## config.mk

```make
export PLATFORM = asap7
export DESIGN_NAME = axi_lite_slave_regfile
export DESIGN_NICKNAME = d
export VERILOG_FILES = /design/src/rtl/axi_lite_slave_regfile.sv
export SDC_FILE = /design/constraint.sdc
export NUM_CORES = 1
export LEC_CHECK = 0
export BUFFER_PORTS_ARGS = -buffer_cell BUFx2_ASAP7_75t_R
export CAP_MARGIN = 30
export CORE_MARGIN = 1
export CORE_UTILIZATION = 57
export CORNER = BC
export CTS_CLUSTER_SIZE = 20
export DETAILED_ROUTE_END_ITERATION = 8
export GPL_ROUTABILITY_DRIVEN = 0
export PLACE_DENSITY = 0.83
export REMOVE_ABC_BUFFERS = 1
export SKIP_CTS_REPAIR_TIMING = 1
export SLEW_MARGIN = 20
export SYNTH_ARGS = -nofsm -noshare
export SYNTH_HDL_FRONTEND = slang
export SYNTH_SLANG_ARGS = --single-unit
```

## constraint.sdc

```tcl
# times in ps, capacitances in fF
create_clock -name ACLK -period 300 [get_ports ACLK]
set_input_delay 45 -clock ACLK [delete_from_list [all_inputs] [get_ports ACLK]]
set_output_delay 45 -clock ACLK [all_outputs]
set_load 10 [all_outputs]
```

## src/rtl/axi_lite_slave_regfile.sv

```systemverilog
// AXI-Lite responder with a word-addressed register file exposed on REG_OUT.
// Optional feature macro: AXIL_WSTRB_EN (byte-strobe writes; REG_WIDTH must be 32).
module axi_lite_slave_regfile #(
    parameter int REG_WIDTH  = 32,
    parameter int ADDR_WIDTH = 32,
    parameter int NUM_REGS   = 8
) (
    input  logic                          ACLK,
    input  logic                          ARESETN,
    input  logic [ADDR_WIDTH-1:0]         AWADDR,
    input  logic                          AWVALID,
    output logic                          AWREADY,
    input  logic [REG_WIDTH-1:0]          WDATA,
    input  logic [REG_WIDTH/8-1:0]        WSTRB,
    input  logic                          WVALID,
    output logic                          WREADY,
    output logic [1:0]                    BRESP,
    output logic                          BVALID,
    input  logic                          BREADY,
    input  logic [ADDR_WIDTH-1:0]         ARADDR,
    input  logic                          ARVALID,
    output logic                          ARREADY,
    output logic [REG_WIDTH-1:0]          RDATA,
    output logic [1:0]                    RRESP,
    output logic                          RVALID,
    input  logic                          RREADY,
    output logic [NUM_REGS*REG_WIDTH-1:0] REG_OUT
);

    localparam int IDX_W  = $clog2(NUM_REGS);
    localparam int STRB_W = REG_WIDTH / 8;
    localparam logic [1:0] RESP_OKAY   = 2'b00;
    localparam logic [1:0] RESP_SLVERR = 2'b10;

    typedef enum logic {W_IDLE = 1'b0, W_RESP = 1'b1} w_state_t;
    typedef enum logic {R_IDLE = 1'b0, R_DATA = 1'b1} r_state_t;

    function automatic logic addr_in_range(input logic [ADDR_WIDTH-1:0] addr);
        return addr < ADDR_WIDTH'(NUM_REGS * 4);
    endfunction

`ifdef AXIL_WSTRB_EN
    function automatic logic [REG_WIDTH-1:0] merge_strb(
        input logic [REG_WIDTH-1:0] old_v,
        input logic [REG_WIDTH-1:0] new_v,
        input logic [STRB_W-1:0]    strb
    );
        logic [REG_WIDTH-1:0] res;
        res = old_v;
        for (int b = 0; b < STRB_W; b++) begin
            if (strb[b]) begin
                res[b*8 +: 8] = new_v[b*8 +: 8];
            end
        end
        return res;
    endfunction
`endif

    w_state_t               w_state_q;
    r_state_t               r_state_q;
    logic                   awready_q, wready_q, bvalid_q;
    logic [1:0]             bresp_q;
    logic                   aw_done_q, w_done_q;
    logic [ADDR_WIDTH-1:0]  awaddr_q;
    logic [REG_WIDTH-1:0]   wdata_q;
    logic [STRB_W-1:0]      wstrb_q;
    logic                   arready_q, rvalid_q;
    logic [1:0]             rresp_q;
    logic [REG_WIDTH-1:0]   rdata_q;
    logic [REG_WIDTH-1:0]   regs_q [NUM_REGS];

    logic                   aw_hs_s, w_hs_s, aw_have_s, w_have_s;
    logic [ADDR_WIDTH-1:0]  waddr_s;
    logic [REG_WIDTH-1:0]   wdata_s, wr_val_s;
    logic [STRB_W-1:0]      wstrb_s;
    logic [IDX_W-1:0]       widx_s, ridx_s;

    // A channel handshaking this cycle counts as already latched, so AW+W together resolve on one edge.
    always_comb begin
        aw_hs_s   = AWVALID && awready_q;
        w_hs_s    = WVALID && wready_q;
        aw_have_s = aw_done_q || aw_hs_s;
        w_have_s  = w_done_q || w_hs_s;
        waddr_s   = aw_done_q ? awaddr_q : AWADDR;
        wdata_s   = w_done_q ? wdata_q : WDATA;
        wstrb_s   = w_done_q ? wstrb_q : WSTRB;
        widx_s    = waddr_s[2 +: IDX_W];
        ridx_s    = ARADDR[2 +: IDX_W];
`ifdef AXIL_WSTRB_EN
        wr_val_s  = merge_strb(regs_q[widx_s], wdata_s, wstrb_s);
`else
        wr_val_s  = wdata_s;
`endif
    end

`ifndef AXIL_WSTRB_EN
    logic unused_s;
    assign unused_s = ^wstrb_s;
`endif

    // Write FSM: independent AW/W capture, register update and B response.
    always_ff @(posedge ACLK or negedge ARESETN) begin
        if (!ARESETN) begin
            w_state_q <= W_IDLE;
            awready_q <= 1'b0;
            wready_q  <= 1'b0;
            bvalid_q  <= 1'b0;
            bresp_q   <= RESP_OKAY;
            aw_done_q <= 1'b0;
            w_done_q  <= 1'b0;
            awaddr_q  <= '0;
            wdata_q   <= '0;
            wstrb_q   <= '0;
            for (int i = 0; i < NUM_REGS; i++) begin
                regs_q[i] <= '0;
            end
        end else begin
            case (w_state_q)
                W_IDLE: begin
                    if (aw_have_s && w_have_s) begin
                        if (addr_in_range(waddr_s)) begin
                            regs_q[widx_s] <= wr_val_s;
                            bresp_q        <= RESP_OKAY;
                        end else begin
                            bresp_q        <= RESP_SLVERR;
                        end
                        bvalid_q  <= 1'b1;
                        awready_q <= 1'b0;
                        wready_q  <= 1'b0;
                        aw_done_q <= 1'b0;
                        w_done_q  <= 1'b0;
                        w_state_q <= W_RESP;
                    end else begin
                        if (aw_hs_s) begin
                            awaddr_q  <= AWADDR;
                            aw_done_q <= 1'b1;
                        end
                        if (w_hs_s) begin
                            wdata_q  <= WDATA;
                            wstrb_q  <= WSTRB;
                            w_done_q <= 1'b1;
                        end
                        awready_q <= !aw_have_s;
                        wready_q  <= !w_have_s;
                    end
                end
                W_RESP: begin
                    if (BREADY) begin
                        bvalid_q  <= 1'b0;
                        bresp_q   <= RESP_OKAY;
                        awready_q <= 1'b1;
                        wready_q  <= 1'b1;
                        w_state_q <= W_IDLE;
                    end
                end
                default: begin
                    bvalid_q  <= 1'b0;
                    bresp_q   <= RESP_OKAY;
                    awready_q <= 1'b0;
                    wready_q  <= 1'b0;
                    aw_done_q <= 1'b0;
                    w_done_q  <= 1'b0;
                    w_state_q <= W_IDLE;
                end
            endcase
        end
    end

    // Read FSM: registers the addressed value (pre-write on a same-edge write) and holds it until RREADY.
    always_ff @(posedge ACLK or negedge ARESETN) begin
        if (!ARESETN) begin
            r_state_q <= R_IDLE;
            arready_q <= 1'b0;
            rvalid_q  <= 1'b0;
            rresp_q   <= RESP_OKAY;
            rdata_q   <= '0;
        end else begin
            case (r_state_q)
                R_IDLE: begin
                    if (ARVALID && arready_q) begin
                        if (addr_in_range(ARADDR)) begin
                            rdata_q <= regs_q[ridx_s];
                            rresp_q <= RESP_OKAY;
                        end else begin
                            rdata_q <= '0;
                            rresp_q <= RESP_SLVERR;
                        end
                        rvalid_q  <= 1'b1;
                        arready_q <= 1'b0;
                        r_state_q <= R_DATA;
                    end else begin
                        arready_q <= 1'b1;
                    end
                end
                R_DATA: begin
                    if (RREADY) begin
                        rvalid_q  <= 1'b0;
                        rdata_q   <= '0;
                        rresp_q   <= RESP_OKAY;
                        arready_q <= 1'b1;
                        r_state_q <= R_IDLE;
                    end
                end
                default: begin
                    rvalid_q  <= 1'b0;
                    rdata_q   <= '0;
                    rresp_q   <= RESP_OKAY;
                    arready_q <= 1'b0;
                    r_state_q <= R_IDLE;
                end
            endcase
        end
    end

    assign AWREADY = awready_q;
    assign WREADY  = wready_q;
    assign BVALID  = bvalid_q;
    assign BRESP   = bresp_q;
    assign ARREADY = arready_q;
    assign RVALID  = rvalid_q;
    assign RRESP   = rresp_q;
    assign RDATA   = rdata_q;

    for (genvar g = 0; g < NUM_REGS; g++) begin : g_reg_out
        assign REG_OUT[g*REG_WIDTH +: REG_WIDTH] = regs_q[g];
    end

endmodule

```

==> results of run 1 <==
==> sequential cells by signal, summed over array words and instances, names as in the netlist, 30 cells and up <==
| name | count |
|---|---|
| RDATA | 32 |
| REG_OUT | 256 |
| awaddr_q | 30 |
| wdata_q | 32 |
==> critical path, cell delays in order (launching register included) <==
cell and delay [ps]:
DFFASRHQNx1 48, INVx3 19, OR5x1 33, AO22x2 29, OR3x2 37, OR4x2 52, BUFx3 27, OA21x2 22
==> kinds of logic after synthesis <==
group / count (synthesis) / share of synthesized area
compound gates: 539 / 0.205
flops: 361 / 0.500
buf+inv: 451 / 0.0957
other cells: 2 / 0.000319
simple gates: 612 / 0.199
==> per-layer routing <==
metal | GRT usage | vias up | routed length [um]
M3 | 0.316 | 2256 | 3780
M6 | 0 | 0 | 0
M7 | 0 | - | 0
M5 | 0.0327 | 0 | 276
M1 | - | 7622 | -
M2 | 0.355 | 11963 | 2190
M4 | 0.0403 | 298 | 1320
==> cell usage after synthesis, types with 2 or more instances <==
master / n / area share
OA21x2: 263 / 0.098
AND3x1: 3 / 0.00096
OR5x1: 14 / 0.0060
BUFx6f: 24 / 0.013
AND4x1: 6 / 0.0022
OAI21x1: 5 / 0.0021
AND2x2: 6 / 0.0019
NAND2x1: 392 / 0.13
DFFASRHQNx1: 361 / 0.50
AOI22x1: 4 / 0.0021
AOI21x1: 2 / 0.00085
AO32x1: 32 / 0.014
OA211x2: 128 / 0.055
OR4x2: 8 / 0.0034
BUFx3: 25 / 0.0080
NOR2x1: 97 / 0.031
BUFx2: 84 / 0.022
BUFx4f: 3 / 0.0013
AO21x1: 103 / 0.033
OR3x1: 75 / 0.024
INVx1: 312 / 0.050
OR4x1: 8 / 0.0030
==> cell type report <==
| cell class | count | area [sq um] | share of cell area |
|---|---|---|---|
| clock buffers | 24 | 7.01 | 0.0210 |
| clock inverters | 1 | 0.408 | 0.00122 |
| inverters | 314 | 13.8 | 0.0413 |
| multi-input cells | 1151 | 111 | 0.332 |
| flip-flops and latches | 361 | 137 | 0.410 |
| well taps | 160 | 4.67 | 0.0140 |
| tie cells | 363 | 15.9 | 0.0476 |
| repair buffers | 572 | 44.5 | 0.133 |
==> worst paths after layout <==
path / start / end / slack (ps) / depth (start not counted)
setup / recovery: aw_done_q$_DFFE_PN0P_ / REG_OUT[32]$_DFFE_PN0P_ / 13 / 7
hold / removal: WDATA[23] / wdata_q[23]$_DFFE_PN0P_ / 1 / 4
setup reg to reg: aw_done_q$_DFFE_PN0P_ / REG_OUT[32]$_DFFE_PN0P_ / 13 / 7
hold reg to reg: BVALID$_DFFE_PN0P_ / BVALID$_DFFE_PN0P_ / 43 / 1
max in group asynchronous: ARESETN / RDATA[19]$_DFFE_PN0P_ / 174 / 4
min in group asynchronous: ARESETN / REG_OUT[2]$_DFFE_PN0P_ / 4 / 3
==> power by group through the flow <==
stage / Clock, mW / Sequential, mW / Combinational (mW)
floorplan: 0 / 2.05 / 0.920
global placement: 0 / 2.01 / 1.19
detailed placement: 0 / 2.01 / 1.21
CTS: 1.30 / 1.98 / 1.21
global route: 1.35 / 1.99 / 1.32
finish: 1.30 / 1.98 / 1.27
==> through the flow <==
stage	TNS (ps)	cells
after floorplan	-42461	2189
after global placement	0	2804
after detailed placement	0	2804
after CTS	0	2829
after global routing	0	2946
final	0	2946
==> key figures, run 1 <==
Outcome
  • Status: finished, final reports clean

Global route
  • First-pass GRT wire length: 10.9 mm
  • Vias in the first global route: 19044
  • Global route overflow: 0
  • Largest net degree at the start of global routing: 78
  • Gr usage total: 0.151

CTS
  • # H-tree levels: 1
  • CTS max path bufs: 3
  • CTS tree: done
  • Total CTS buffers: 22
  • Clk root buf: BUFx8
  • Clock sinks: 361
  • CTS clock-pin slew for the worst setup and hold paths: approximately 13 ps
  • Worst-Skew Late Latency: just over 70 ps

Power
  • Switching Share: 0.346
  • Leak Pwr: 209 nW
  • Combinational Power Share: 0.279
  • Clk pwr share: 0.286
  • Switching power total: 1.57 mW
  • Cell Int Power: 2.98 mW
  • VDD IR max: 9.68 mV
  • PwrDens: 13600 nW/um^2
  • Tot Pwr: 4.55 mW
  • Sequential group share of total power: 0.436

Drt
  • DRT iter0 DRCs: 668
  • DRC: 0
  • Total wire length: 7.56 mm
  • Average wire per cell in the routed design: 2.57 um
  • Via count: 22139
  • Post-DRT Antenna Nets: 0
  • Pre-antenna DRT Iters: 4
  • Vias per inst: 7.51

Timing
  • RSZ-0062 raised after global routing: no
  • Min Tclk post-route: roughly 290 ps
  • WHS: between 1 and 1.5 ps
  • Endpoints failing setup: 0
  • Worst-Margin Slew: around 180 ps
  • Crit share post-route: 0.956
  • Max Fclk: 3490 MHz
  • Final slew viol count: 0
  • Setup ws final: 13.1 ps
  • Slew headroom: 0.428
  • Final hold vios: 0
  • Clk_skew: 7.48 ps

Place
  • Count of buffers from port buffering: 393
  • Hpwl dp: 5.11 mm
  • Placed cell area: 318 sq um
  • Post-Place Worst Slack: 17.7 ps

Die
  • Starting Density: 0.580
  • I/O Pins: 404
  • Core area: between 400 and 500 sq um
  • Die area: 572 sq um
  • Chip width: 23.9 um
  • Die height: 23.9 um
  • Num rows: 80

Finish
  • # diodes: 0
  • Commonest non-fill, non-tap cell in the layout: BUFx2
  • Finished Cell Area: 334 sq um
  • FILL cells: 2322
  • Layout cell share with drive strength beyond 1: 0.361
  • Most frequent cells in the layout: 509 x BUFx2, 392 x NAND2x1, 361 x DFFASRHQNx1, 361 x TIEHIx1, 312 x INVx1
  • Fin util: 0.707
  • Final Net Count: between 2000 and 3000
  • Area Overhead vs Synth: 21.9%

Yosys
  • Synth unique cells: 32
  • Ys async rst share: 1.00
  • Yosys reg bits: 361
  • Sequential element share of the synthesized area: 0.500
  • Yosys warns: 1
  • Top_reg_cell synth: DFFASRHQNx1
  • Synth Area per Inst: 0.139 sq um
  • Synthesized instance count: 1965
  • Post-Syn Area: 274 sq um

Flow run
  • Maxcap violations: 0

Worst setup path
  • Crit path kind: flop to flop
  • Worst setup SP type: flop
  • Crit path DAT: between 300 and 400 ps
  • Worst Path Required: 361 ps
  • CP Capture Type: flop
  • CP max FO: 13

Hold path
  • Worst Hold Class: input port to flop
No activity file was read; power rests on OpenSTA's default activity.
==> run 2: changes to the inputs <==
--- a/config.mk
+++ b/config.mk
@@ -10,6 +10,7 @@
 export CORE_MARGIN = 1
 export CORE_UTILIZATION = 57
 export CORNER = BC
+export CTS_BUF_LIST = BUFx16f_ASAP7_75t_R
 export CTS_CLUSTER_SIZE = 20
 export DETAILED_ROUTE_END_ITERATION = 8
 export GPL_ROUTABILITY_DRIVEN = 0
==> run 2 against run 1 <==
Against the previous run:
- clock skew down 0.29 ps
- power grew 0.60%
- first-iteration DRC count shrank 5.2%
- the flow now finishes with violations (negative hold slack)
- cell area down 1.2%
- critical path type unchanged
==> key figures, run 2 (synthesis gave the netlist of run 1 again) <==
Die
  • Num rows: 80
  • Chip width: 23.9 um
  • Core area: 472 sq um
  • Die height: between 20 and 25 um
  • Starting Density: 0.580
  • Die area: around 570 sq um
  • I/O Pins: 404

CTS
  • CTS max path bufs: 3
  • CTS tree: done
  • Total CTS buffers: 22
  • CTS clock-pin slew for the worst setup and hold paths: around 11 ps
  • Clk root buf: BUFx16f
  • # H-tree levels: 1
  • Worst-Skew Late Latency: 61 ps
  • Clock sinks: 361

Drt
  • Pre-antenna DRT Iters: 4
  • Total wire length: between 7 and 8 mm
  • Vias per inst: around 7.5
  • Average wire per cell in the routed design: 2.58 um
  • DRT iter0 DRCs: approximately 630
  • Post-DRT Antenna Nets: 0
  • DRC: 0
  • Via count: 21770

Worst setup path
  • FF-to-FF Start: aw_done_q$_DFFE_PN0P_
  • CP startpoint: aw_done_q$_DFFE_PN0P_
  • Worst setup SP type: flop
  • Worst Path Required: ~350 ps
  • CP bufs+invs: 2
  • Crit path max-delay family: simple AND/OR/NAND/NOR gates
  • CP max FO: 13
  • Crit path DAT: 334 ps
  • CP Capture Type: flop
  • Crit path kind: flop to flop
  • CP peak stage delay: slightly above 50 ps
  • Cells along the critical path: INVx3 > OR5x1 > AO22x2 > OR3x2 > OR4x2 > BUFx3 > OA21x2
  • CP max-delay cell: OR4x2

Finish
  • Commonest non-fill, non-tap cell in the layout: BUFx2
  • Most frequent cells in the layout: 448 x BUFx2, 392 x NAND2x1, 361 x DFFASRHQNx1, 361 x TIEHIx1, 313 x INVx1
  • Max reg flops: 256
  • Layout cell share with drive strength beyond 1: 0.347
  • Final Net Count: 2832
  • Fin util: 0.698
  • Finished Cell Area: 330 sq um
  • # diodes: 0
  • Area Overhead vs Synth: 20.4%

Outcome
  • Status: finished with violations
  • Failing checks: negative hold slack

Power
  • PwrDens: 13900 nW/um^2
  • Leak Pwr: 207 nW
  • VDD IR max: 9.70 mV
  • Sequential group share of total power: 0.433
  • Switching power total: 1.57 mW
  • Clk pwr share: 0.295
  • Cell Int Power: roughly 3 mW
  • Switching Share: 0.344
  • Combinational Power Share: 0.273
  • Tot Pwr: approximately 4.6 mW

Global route
  • Vias in the first global route: 19047
  • Largest net degree at the start of global routing: 78
  • First-pass GRT wire length: 10.9 mm
  • Gr usage total: 0.151
  • Global route overflow: 0

Timing
  • Slew headroom: 0.444
  • Worst-Margin Slew: 178 ps
  • Endpoints failing setup: 0
  • Max Fclk: 3540 MHz
  • Final slew viol count: 0
  • Min Tclk post-route: 283 ps
  • RSZ-0062 raised after global routing: no
  • WHS: -2.76 ps
  • Clk_skew: 7.19 ps
  • Crit share post-route: 0.942
  • Setup TNS Final: 0 ps
  • Final hold vios: 1

Flow run
  • Maxcap violations: 0

Hold path
  • Worst Hold Class: input port to asynchronous set/reset pin

Place
  • Count of buffers from port buffering: between 300 and 400
  • Placed cell area: around 320 sq um
  • Hpwl dp: 5.11 mm
## run 2: worst paths after layout
kind / end / slack [ps] / cells after the start
setup / recovery: REG_OUT[42]$_DFFE_PN0P_ / 17 / 7
min in group ACLK: wdata_q[0]$_DFFE_PN0P_ / 3 / 2
hold reg to reg: BVALID$_DFFE_PN0P_ / 42 / 1
max in group asynchronous: REG_OUT[27]$_DFFE_PN0P_ / 174 / 3
setup reg to reg: REG_OUT[42]$_DFFE_PN0P_ / 17 / 7
hold / removal: wdata_q[2]$_DFFE_PN0P_ / -3 / 2
## run 2: power by group through the flow
stage	logic, mW	clock network [mW]	registers, mW
finish	1.25	1.35	1.98
global route	1.30	1.39	1.99
CTS	1.21	1.34	1.98
detailed placement	1.21	0	2.01
global placement	1.19	0	2.01
floorplan	0.920	0	2.05
## run 2: routing by layer
layer	part of all wire	vias up	wire, um	track usage
M1	-	7502	-	-
M2	0.29	11784	2180	0.356
M3	0.50	2192	3690	0.316
M4	0.17	290	1290	0.0406
M5	0.037	2	279	0.0326
M6	0.00027	0	2	0
M7	0	-	0	0
## run 2: cell type report
type / instances / area [sq um]
clock buffer: 23 / 7.38
clock inverter: 2 / 0.452
fill: 2368 / 143
inverter: 314 / 13.8
multi-input combinational: 1151 / 111
sequential: 361 / 137
tap: 160 / 4.67
tie: 363 / 15.9
timing repair buffer: 512 / 40.1
## run 2: worst reg2reg max path, stage by stage, from the launching register on
cell	delay, ps
DFFASRHQNx1	47
INVx3	19
OR5x1	35
AO22x2	29
OR3x2	38
OR4x2	53
BUFx3	29
OA21x2	26
## run 2: stage by stage
| stage | std cells | setup slack (ps) |
|---|---|---|
| floorplan | 2189 | -151 |
| global placement | 2804 | 19.2 |
| detailed placement | 2804 | 17.7 |
| CTS | 2829 | 19.9 |
| global route | 2886 | 12.3 |
| finish | 2886 | 17.3 |
==> run 3: changes to the inputs <==
--- a/config.mk
+++ b/config.mk
@@ -15,7 +15,6 @@
 export DETAILED_ROUTE_END_ITERATION = 8
 export GPL_ROUTABILITY_DRIVEN = 0
 export PLACE_DENSITY = 0.83
-export REMOVE_ABC_BUFFERS = 1
 export SKIP_CTS_REPAIR_TIMING = 1
 export SLEW_MARGIN = 20
 export SYNTH_ARGS = -nofsm -noshare
==> run 3 against run 2 <==
Against the previous run:
- the run now ends clean
- sequential share of layout area about the same
- worst setup slack improved by 4.8 ps
- power hardly changed
- critical endpoint is now REG_OUT[82]$_DFFE_PN0P_
- clock skew is 0.11 ps higher
- combinational power barely moved
- die area is the same
- sequential power about the same
- first-iteration DRC count up 13%
- maximum frequency up 1.7%
- critical path depth unchanged
- flip-flop and latch count unchanged
==> key figures, run 3 (synthesis gave the netlist of run 1 again) <==
Outcome
  • Status: finished, final reports clean

Die
  • Die area: approximately 570 sq um
  • Core area: approximately 470 sq um
  • Starting Density: 0.580
  • Die height: 23.9 um
  • Num rows: 80
  • I/O Pins: between 400 and 500
  • Chip width: about 24 um

Worst setup path
  • CP peak stage delay: 50 ps
  • CP Capture Point: REG_OUT[82]$_DFFE_PN0P_
  • Worst Path Required: between 300 and 400 ps
  • Crit path DAT: 329 ps
  • CP max-delay cell: OR4x2
  • CP startpoint: aw_done_q$_DFFE_PN0P_
  • Cells along the critical path: INVx3 > OR5x1 > AO22x2 > OR3x2 > OR4x2 > BUFx6f > OA21x2
  • FF-to-FF Start: aw_done_q$_DFFE_PN0P_
  • R2r setup slk: approximately 22 ps
  • Worst r2r dst: REG_OUT[82]$_DFFE_PN0P_
  • Crit path kind: flop to flop
  • CP max FO: 13
  • Worst r2r path cells: 7
  • CP Capture Type: flop
  • Worst setup SP type: flop

Timing
  • Slew headroom: 0.273
  • Worst-Margin Slew: 233 ps
  • WHS: 0.787 ps
  • Setup TNS Final: 0 ps
  • Min Tclk post-route: approximately 280 ps
  • Clk_skew: about 7.3 ps
  • RSZ-0062 raised after global routing: no
  • Crit share post-route: 0.926
  • Max Fclk: ~3600 MHz
  • Final slew viol count: 0
  • Endpoints failing setup: 0
  • Final hold vios: 0

Drt
  • Post-DRT Antenna Nets: 0
  • Pre-antenna DRT Iters: 4
  • DR WL M4: around 1.2 mm
  • Detail Route M3 WL: about 3.8 mm
  • DRC: 0
  • DRT iter0 DRCs: 713
  • M2 wire length: around 2.2 mm
  • Average wire per cell in the routed design: about 2.6 um
  • Vias per inst: between 7 and 8
  • Total wire length: 7.43 mm
  • Via count: approximately 22000

Flow run
  • Maxcap violations: 0

CTS
  • Clock sinks: 361
  • Total CTS buffers: 22
  • Clk root buf: BUFx16f
  • CTS max path bufs: 3
  • Worst-Skew Late Latency: roughly 60 ps
  • CTS clock-pin slew for the worst setup and hold paths: 12 ps
  • # H-tree levels: 1
  • CTS tree: done

Global route
  • Largest net degree at the start of global routing: 69
  • First-pass GRT wire length: roughly 11 mm
  • Vias in the first global route: 19195
  • Gr usage total: 0.151
  • Global route overflow: 0

Finish
  • Finished Cell Area: around 330 sq um
  • Final Net Count: around 2800
  • FILL cells: 2434
  • Commonest non-fill, non-tap cell in the layout: BUFx2
  • Max reg flops: 256
  • Area Overhead vs Synth: 20.4%
  • Reg area: 137 sq um
  • Area occupied by multi-input gates: 111 sq um
  • Most frequent cells in the layout: 448 x BUFx2, 392 x NAND2x1, 361 x DFFASRHQNx1, 361 x TIEHIx1, 313 x INVx1
  • # diodes: 0
  • Layout cell share with drive strength beyond 1: 0.347

Hold path
  • Worst Hold Class: input port to flop

Power
  • VDD IR max: a little over 10 mV
  • Tot Pwr: about 4.6 mW
  • PwrDens: 13900 nW/um^2
  • Leak Pwr: 207 nW

Place
  • Hpwl dp: between 5 and 6 mm
  • Count of buffers from port buffering: 393
  • Placed cell area: approximately 320 sq um
## run 3: cell count changes in the layout (fill, tap and decap cells not counted)
cell     delta
BUFx16f     +1
BUFx3       +5
BUFx6f      -6
## run 3: stage by stage
step	utilization	cells	setup WS (ps)
detailed placement	0.673	2804	17.0
CTS	0.689	2829	25.0
global placement	0.672	2803	18.6
global route	0.698	2886	18.1
floorplan	-	2326	38.5
finish	0.698	2886	22.1
## run 3: final cells by class
class / instances / share of cell area
Tap cell: 160 / 0.0141
Inverter: 314 / 0.0418
Tie cell: 363 / 0.0481
Clock inverter: 2 / 0.00137
Timing Repair Buffer: 512 / 0.121
Multi-Input combinational cell: 1151 / 0.336
Clock buffer: 23 / 0.0224
Sequential cell: 361 / 0.415
## run 3: worst max-delay path: cells and delay by family (launching register included)
kind,cells,cell delay [ps]
buffers and inverters,2,43
and+or+nand+nor,3,118
AOI/OAI and AO/OA,2,49
DFF,1,48
## run 3: how the worst min path moves through the flow
| stage | start | endpoint | cells after the start |
|---|---|---|---|
| 2_1_floorplan | ARESETN | ARREADY$_DFFE_PN0P_ | 0 |
| 3_3_place_gp | BVALID$_DFFE_PN0P_ | BVALID$_DFFE_PN0P_ | 1 |
| 3_5_place_dp | BVALID$_DFFE_PN0P_ | BVALID$_DFFE_PN0P_ | 1 |
| 4_1_cts | ARESETN | RDATA[9]$_DFFE_PN0P_ | 1 |
| 5_1_grt | WDATA[31] | wdata_q[31]$_DFFE_PN0P_ | 2 |
| 6_report | WDATA[22] | wdata_q[22]$_DFFE_PN0P_ | 2 |
## run 3: per-layer routing
layer,global-route usage,up-vias,share of wire
M7,0,-,0
M6,0,0,0.00027
M5,0.0361,4,0.038
M4,0.0452,286,0.16
M3,0.318,2073,0.51
M2,0.341,11862,0.30
M1,-,7502,-
## run 3: power by group
part	leakage (nW)	total, mW	internal [mW]	switching (mW)
Clock	7.75	1.35	0.706	0.639
Sequential	45.0	1.98	1.82	0.162
Combinational	154	1.26	0.476	0.780
